[src/rtl/m_imem_responder.sv]
// ============================================================================
// Module   : m_imem_responder
// Purpose  : 256-entry instruction memory with a registered single-cycle fetch
//            port and a byte-serial program-load port.
// Options  : IMEM_PARITY_EN adds one even-parity bit per stored word.
// Revision : 1.0 - initial release
// ============================================================================
`default_nettype none

module m_imem_responder #(
  parameter int INSTR_WIDTH = 16
) (
  input  logic                   w_clock,
  input  logic                   w_reset,
  input  logic [7:0]             w_bus_addr_in,
  input  logic                   w_fetch_req,
  output logic [INSTR_WIDTH-1:0] r_bus_instr_out,
  output logic                   r_instr_valid,
  input  logic                   w_load_start,
  input  logic [7:0]             w_bus_load_addr,
  input  logic [7:0]             w_bus_load_byte,
  input  logic                   w_load_byte_valid,
  input  logic                   w_load_stop,
  output logic                   r_load_ready,
  output logic [7:0]             r_bus_load_addr_out,
  output logic                   r_parity_err
);

  localparam int       c_NBYTES = INSTR_WIDTH / 8;
  localparam int       c_ASM_W  = (INSTR_WIDTH > 8) ? INSTR_WIDTH - 8 : 1;
  localparam bit [1:0] c_LAST   = 2'(c_NBYTES - 1);

  typedef enum logic [0:0] {
    S_IDLE = 1'b0,
    S_LOAD = 1'b1
  } state_t;

  state_t                 r_state;
  logic [1:0]             r_cnt;
  logic [c_ASM_W-1:0]     r_asm;
  logic [INSTR_WIDTH-1:0] r_mem [256];
  logic [INSTR_WIDTH-1:0] w_word;
  logic                   w_last;
  logic                   w_mem_we;

  // Word formed by the bytes already held plus the byte on the bus this cycle.
  generate
    if (c_NBYTES == 1) begin : g_asm_single
      assign w_word = w_bus_load_byte;
    end else begin : g_asm_multi
      assign w_word = {r_asm, w_bus_load_byte};
    end
  endgenerate

  assign w_last   = (r_cnt == c_LAST);
  assign w_mem_we = !w_reset && (r_state == S_LOAD) && !w_load_start &&
                    w_load_byte_valid && w_last;

  always_ff @(posedge w_clock) begin
    if (w_mem_we) begin
      r_mem[r_bus_load_addr_out] <= w_word;
    end
  end

`ifdef IMEM_PARITY_EN
  logic r_par [256];

  always_ff @(posedge w_clock) begin
    if (w_mem_we) begin
      r_par[r_bus_load_addr_out] <= ^w_word;
    end
  end
`endif

  always_ff @(posedge w_clock) begin
    if (w_reset) begin
      r_state             <= S_IDLE;
      r_cnt               <= 2'd0;
      r_asm               <= '0;
      r_bus_instr_out     <= '0;
      r_instr_valid       <= 1'b0;
      r_load_ready        <= 1'b0;
      r_bus_load_addr_out <= 8'd0;
      r_parity_err        <= 1'b0;
    end else begin
      r_instr_valid <= 1'b0;
      r_parity_err  <= 1'b0;
      case (r_state)
        S_IDLE: begin
          // A load start takes priority and silently drops a same-cycle fetch.
          if (w_load_start) begin
            r_state             <= S_LOAD;
            r_load_ready        <= 1'b1;
            r_bus_load_addr_out <= w_bus_load_addr;
            r_cnt               <= 2'd0;
          end else if (w_fetch_req) begin
            r_bus_instr_out <= r_mem[w_bus_addr_in];
            r_instr_valid   <= 1'b1;
`ifdef IMEM_PARITY_EN
            r_parity_err    <= (^r_mem[w_bus_addr_in]) != r_par[w_bus_addr_in];
`endif
          end
        end
        S_LOAD: begin
          if (w_load_start) begin
            r_bus_load_addr_out <= w_bus_load_addr;
            r_cnt               <= 2'd0;
          end else begin
            if (w_load_byte_valid) begin
              r_asm <= w_word[c_ASM_W-1:0];
              if (w_last) begin
                r_bus_load_addr_out <= r_bus_load_addr_out + 8'd1;
                r_cnt               <= 2'd0;
              end else begin
                r_cnt <= r_cnt + 2'd1;
              end
            end
            // Stop discards any partial word; a completing byte was handled above.
            if (w_load_stop) begin
              r_state      <= S_IDLE;
              r_load_ready <= 1'b0;
              r_cnt        <= 2'd0;
            end
          end
        end
        default: begin
          r_state      <= S_IDLE;
          r_load_ready <= 1'b0;
        end
      endcase
    end
  end

endmodule

`default_nettype wire

[config.mk]
export PLATFORM = asap7
export DESIGN_NAME = m_imem_responder
export DESIGN_NICKNAME = d
export VERILOG_FILES = /design/src/rtl/m_imem_responder.sv
export SDC_FILE = /design/constraint.sdc
export NUM_CORES = 2
export LEC_CHECK = 0
export BUFFER_PORTS_ARGS = -buffer_cell BUFx4_ASAP7_75t_R
export CAP_MARGIN = 20
export CORE_MARGIN = 1.2
export CORE_UTILIZATION = 55
export CORNER = TC
export CTS_CLUSTER_DIAMETER = 50
export DETAILED_ROUTE_END_ITERATION = 12
export PLACE_DENSITY = 0.73
export SLEW_MARGIN = 20
export SYNTH_ARGS = -nofsm -noshare
export SYNTH_HDL_FRONTEND = slang
export SYNTH_SLANG_ARGS = --single-unit
[constraint.sdc]
# times in ps, capacitances in fF
create_clock -name w_clock -period 936 [get_ports w_clock]
set_input_delay 187.2 -clock w_clock [delete_from_list [all_inputs] [get_ports w_clock]]
set_output_delay 187.2 -clock w_clock [all_outputs]
set_load 5 [all_outputs]
# Word level (Yosys, flattened, before mapping)
# Memories as Yosys holds them, arrays and structs flattened. A register that Yosys moved wholly into a read port is not among the register bits.
# Index checks and enable logic that the tools add are counted.
# totals
ff_bits	21
mem_bits_rw	4096
in_bits	30
out_inout_bits	27
n_memories	1
# op_classes
add_sub_neg	2
n_eq_ne	7
n_mux	22
bitwise	2
reduce_logical	12
# memory_table
name	depth	width	read_ports	rd_ports_with_merged_regs	wr	line	rtl
r_mem	256	16	1	1	1	41	logic [INSTR_WIDTH-1:0] r_mem [256];
# ops
cell	count
8-bit two-way mux	4
8-bit case mux with 2 select lines	1
3-bit AND reduction	4
2-bit two-way mux	5
1-bit two-way mux	9
8-bit by 1-bit adder with 8-bit output (second input constant)	1
2-bit != test (second input constant)	3
1-bit logical AND	4
4-bit != test (second input constant)	1
1-bit case mux with 2 select lines	2
2-bit case mux with 2 select lines	1
3-bit by 2-bit != test with 1-bit output (second input constant)	1
3-bit != test (second input constant)	1
3-bit OR reduction	1
2-bit by 1-bit adder with 2-bit output (second input constant)	1
2-bit by 1-bit equality test with 1-bit output (second input constant)	1
1-bit logical NOT	2
1-bit NOT	2
2-bit AND reduction	1

# Longest topological paths before layout
# depth
depth_word	7
ltp_mapped	13

# Worst setup path after synthesis
# No wires, ideal clock.
# synth_path
path_type	input to register
start	in w_bus_addr_in[0]
end	reg r_bus_instr_out[3] (read register of r_mem)
setup_ps	6.4
arrival_ps	493.8
required_time_ps	929.6
path_slack_ps	435.8
path_stages	10
cell_sequence	BUFx6f -> BUFx3 -> BUFx3 -> BUFx2 -> OA211x2 -> OA33x2 -> OA211x2 -> OA33x2 -> AND3x1 -> AO221x1
# synth_lines
element	line	rtl
start, declared	15	input logic [7:0] w_bus_addr_in,
end, declared	17	output logic [INSTR_WIDTH-1:0] r_bus_instr_out,

==> impl.org <==
** Clock tree
- Counting the buffers created by CTS gives 219.
- The clock reaches the later pin of the worst-skew pair after 142 ps.
- H-Tree Depth :: 4
- CTS Hold Buffers Added :: 0
- Clock tree synthesis found a total of 4133 sinks.
- Max clock buf depth :: 4
- Clock tree from TritonCTS :: done
- Buffer count from post-CTS setup fixing :: 0
- In this run, post-CTS repair resized a total of 0 instances.
- Root cell of the clock tree :: BUFx16f
- After clock tree synthesis, the clock-pin slew on the worst setup and hold paths is 18 ps.

** Yosys
- Cell area after technology mapping :: 2860 µm²
- Warning count from the yosys run :: 1
- Counting instances in the post-synthesis netlist gives the leading cell types as DFFHQNx1 (4133), NAND2x1 (2925), BUFx2 (2166).
- Share of async-settable or async-resettable flops after synthesis :: 0%
- Counting every net in the synthesized netlist gives 21536.
- A synthesized cell averages 0.133 µm².
- Leading cell types by total area after synthesis :: DFFHQNx1 (42%), NAND2x1 (9.0%), AOI21x1 (8.3%), OA21x2 (7.0%), AND3x1 (6.6%)
- Most common cell in the netlist :: DFFHQNx1
- Cells after synthesis :: 21506
- Cell variety after synth :: 40
- In this run the biggest area consumer among cell types represents 42.2% of the synthesized area.
- For this run, the register share of the synthesized area comes to 42.2%.
- The synthesized design spends more area on one cell type than any other, namely DFFHQNx1.
- Number of register bits inferred by synthesis :: 4133
- In the synthesized netlist the dominant register cell turns out to be DFFHQNx1.

** Floorplanning
- Effective utilization at floorplan :: 55.2%
- Total die area :: 5540 µm²
- Count of boundary I/O pins :: 57
- Die W :: 74.5 µm
- From bottom edge to top edge, the die measures 74.5 µm.
- The core region is 5170 µm².
- In this run the core area contains 266 standard-cell rows.

** Route
- After detailed routing, the M4 layer carries 11700 µm of wire.
- Total DRC errors in the routed layout :: 0
- Sum of routed wire length over all layers :: 78100 µm
- Wire length on M3 :: 38100 µm
- First-pass iteration count of the detailed router :: 6
- Total vias in the final route :: 203621
- ANT nets after route :: 0
- M2 layer wirelength in the final routing :: 26300 µm
- After detailed routing, the average wire length per cell comes to 3.70 µm.
- The first routing iteration left 5564 violations.
- Vias per cell :: 9.66

** Critical path
- Startpoint Class :: primary input
- Internal reg-to-reg setup slack :: 277 ps
- Critical Setup Path Class :: primary input to flop
- In this run the critical register-to-register path is launched from r_state.
- Largest stage delay on the critical path :: 83 ps
- STA puts the critical path data required time at 1065 ps.
- Destination of the worst register-to-register timing path :: r_mem[31][0]
- Of all nets on the critical path, the largest fanout is 71.
- Slowest cell on the critical path :: INVx11
- STA classifies the critical path endpoint as a flop.
- The signal on the critical path passes through BUFx12, INVx11, BUFx6f, BUFx6f, OA211x2, AOI211x1, OR4x1, AO32x1, OA211x2, OA21x2, AO221x1.
- Critical Path AT :: 874 ps
- Logic depth of the worst register-to-register path :: 9

** STA
- The number of hold violations in the final report came to 0.
- Across all setup checks in the final design, the least slack found is 191 ps.
- Summed negative setup slack over all endpoints :: 0 ps
- Fin crit period :: 745 ps
- Final-report max-slew violation count :: 1
- In this run the tightest slew margin relative to its limit is -0.00877%.
- Tightest Pin Transition :: 320 ps
- After layout, the worst path uses 79.6% of the clock period.
- Setup repair after global routing left no endpoint under its margin.
- F_max :: 1.34 GHz
- Setup violations remaining at the end of the flow were counted as 0.
- Maximum clock skew at final layout :: 18.1 ps

** Power and ir drop
- Power Density :: 3690 nW/µm²
- Worst IR Drop VDD :: 2270 µV
- Leakage power summed over all cells :: 2950 nW

** Hold path
- The worst hold path terminates at r_mem[161][14].
- In this run the most critical hold path is launched from r_mem[161][14].
- Depth of the worst hold-timing path :: 1
- The tightest min-delay check is of the flop to flop type.

** Final layout
- Count of fill cells added during filler insertion :: 24815
- Antenna Cells :: 0
- At the end of the flow, the number of nets in the layout was 20124.
- Cells fill 56.4% of the core in the end.
- Design Area, Final :: 2920 µm²
- Fraction of final layout cells with drive strength greater than 1 :: 28.2%
- Area growth, synth to finish :: 2.11%

** Global route
- The first global-routing pass estimated 111000 µm of wire.
- Congestion Overflow GR :: 0
- The via count of the first global-routing pass is 168769.
- Entering global routing, the biggest net connects 135 pins.
- In the global route stage, overall resource usage came out at 16.1%.

** Placement
- Pre-CTS setup slack :: 127 ps
- Total of buffers placed on input and output ports :: 55
- Summed over all nets, the half-perimeter wirelength after detailed placement is 47900 µm.
- Routability-driven placement finished with a final weighted congestion of 0.601.
- The placed instances occupy a cell area of 2780 µm².

** Status
- The checks that failed: max-slew violations.
- The flow ran to the end, but the final reports show violations.

** Job
- Number of maximum-capacitance constraint violations :: 0
-- worst max-delay path by stage --
stage | startpoint | slack, ps | cells past startpoint | to
after floorplan | w_bus_addr_in[0] | 436 | 10 | r_bus_instr_out[3]
after global placement | w_bus_addr_in[0] | 137 | 11 | r_bus_instr_out[7]
after detailed placement | w_bus_addr_in[0] | 127 | 11 | r_bus_instr_out[7]
after CTS | r_state | 292 | 9 | r_mem[31][7]
after global routing | w_bus_addr_in[0] | 232 | 11 | r_bus_instr_out[7]
final | w_bus_addr_in[0] | 191 | 11 | r_bus_instr_out[7]
-- metrics by stage --
step | hold WS, ps | power [mW] | std cells
2_1_floorplan | 50.6 | 6.00 | 21506
6_report | 51.8 | 10.8 | 21078
4_1_cts | 48.1 | 10.7 | 21008
3_3_place_gp | 51.6 | 6.19 | 20596
3_5_place_dp | 52.2 | 6.19 | 20603
5_1_grt | 52.6 | 10.9 | 21078
-- kinds of logic after synthesis --
family | after synthesis | share of synthesized area, %
simple gates | 6646 | 20.5
compound gates | 7537 | 29.9
buf+inv | 3189 | 7.41
other cells | 1 | 0.00153
flops | 4133 | 42.2
-- worst max-delay path: cells and delay by family --
kind / cells / cell delay, ps
simple gates: 1 / 52
buf+inv: 4 / 212
compound gates: 6 / 231
-- power by group --
group / internal (mW) / total [mW] / leakage [nW] / switching (mW)
Sequential: 5.22 / 5.23 / 879 / 0.0107
Combinational: 0.273 / 0.800 / 1880 / 0.525
Clock: 2.79 / 4.73 / 194 / 1.93
-- placed cells by master (no fill, tap or decap), types with 215 or more instances in the layout --
| master | netlist | layout |
|---|---|---|
| INVx1 | 842 | 839 |
| BUFx6f | 8 | 215 |
| AND3x1 | 2146 | 2146 |
| DFFHQNx1 | 4133 | 4125 |
| OAI21x1 | 320 | 320 |
| BUFx3 | 157 | 388 |
| OA211x2 | 1178 | 1178 |
| AND2x2 | 489 | 489 |
| OR2x2 | 673 | 673 |
| BUFx24 | 0 | 235 |
| AOI211x1 | 359 | 359 |
| NAND2x1 | 2925 | 2925 |
| AO21x1 | 1225 | 1225 |
| AOI21x1 | 2022 | 2022 |
| OA21x2 | 1951 | 1951 |
-- routing by layer --
layer	track usage, %	vias up	part of all wire (%)
M5	2.64	24	2.6
M4	4.65	1204	15
M1	-	71446	-
M3	33.1	16571	49
M7	0.0277	-	0.019
M2	38.1	114374	34
M6	0.00556	2	0.035
-- registers in the layout, summed over array words and instances (netlist names) --
signal / cells
r_asm: 8
r_bus_instr_out: 16
r_bus_load_addr_out: 8
r_cnt: 2
r_instr_valid: 1
r_load_ready: 1
r_mem: 4096
r_state: 1
-- final cells by class --
cell class / count / area, µm² / area share [%]
multi-input cells: 14183 / 1440 / 49.3
clock buffers: 349 / 117 / 4.00
clock inverters: 56 / 7.58 / 0.260
well taps: 800 / 23.3 / 0.800
tie cells: 1 / 0.0437 / 0.00150
flip-flops and latches: 4133 / 1210 / 41.3
inverters: 845 / 37.4 / 1.28
repair buffers: 711 / 86.8 / 2.98
Note: power is estimated with default switching activity, not from simulation.
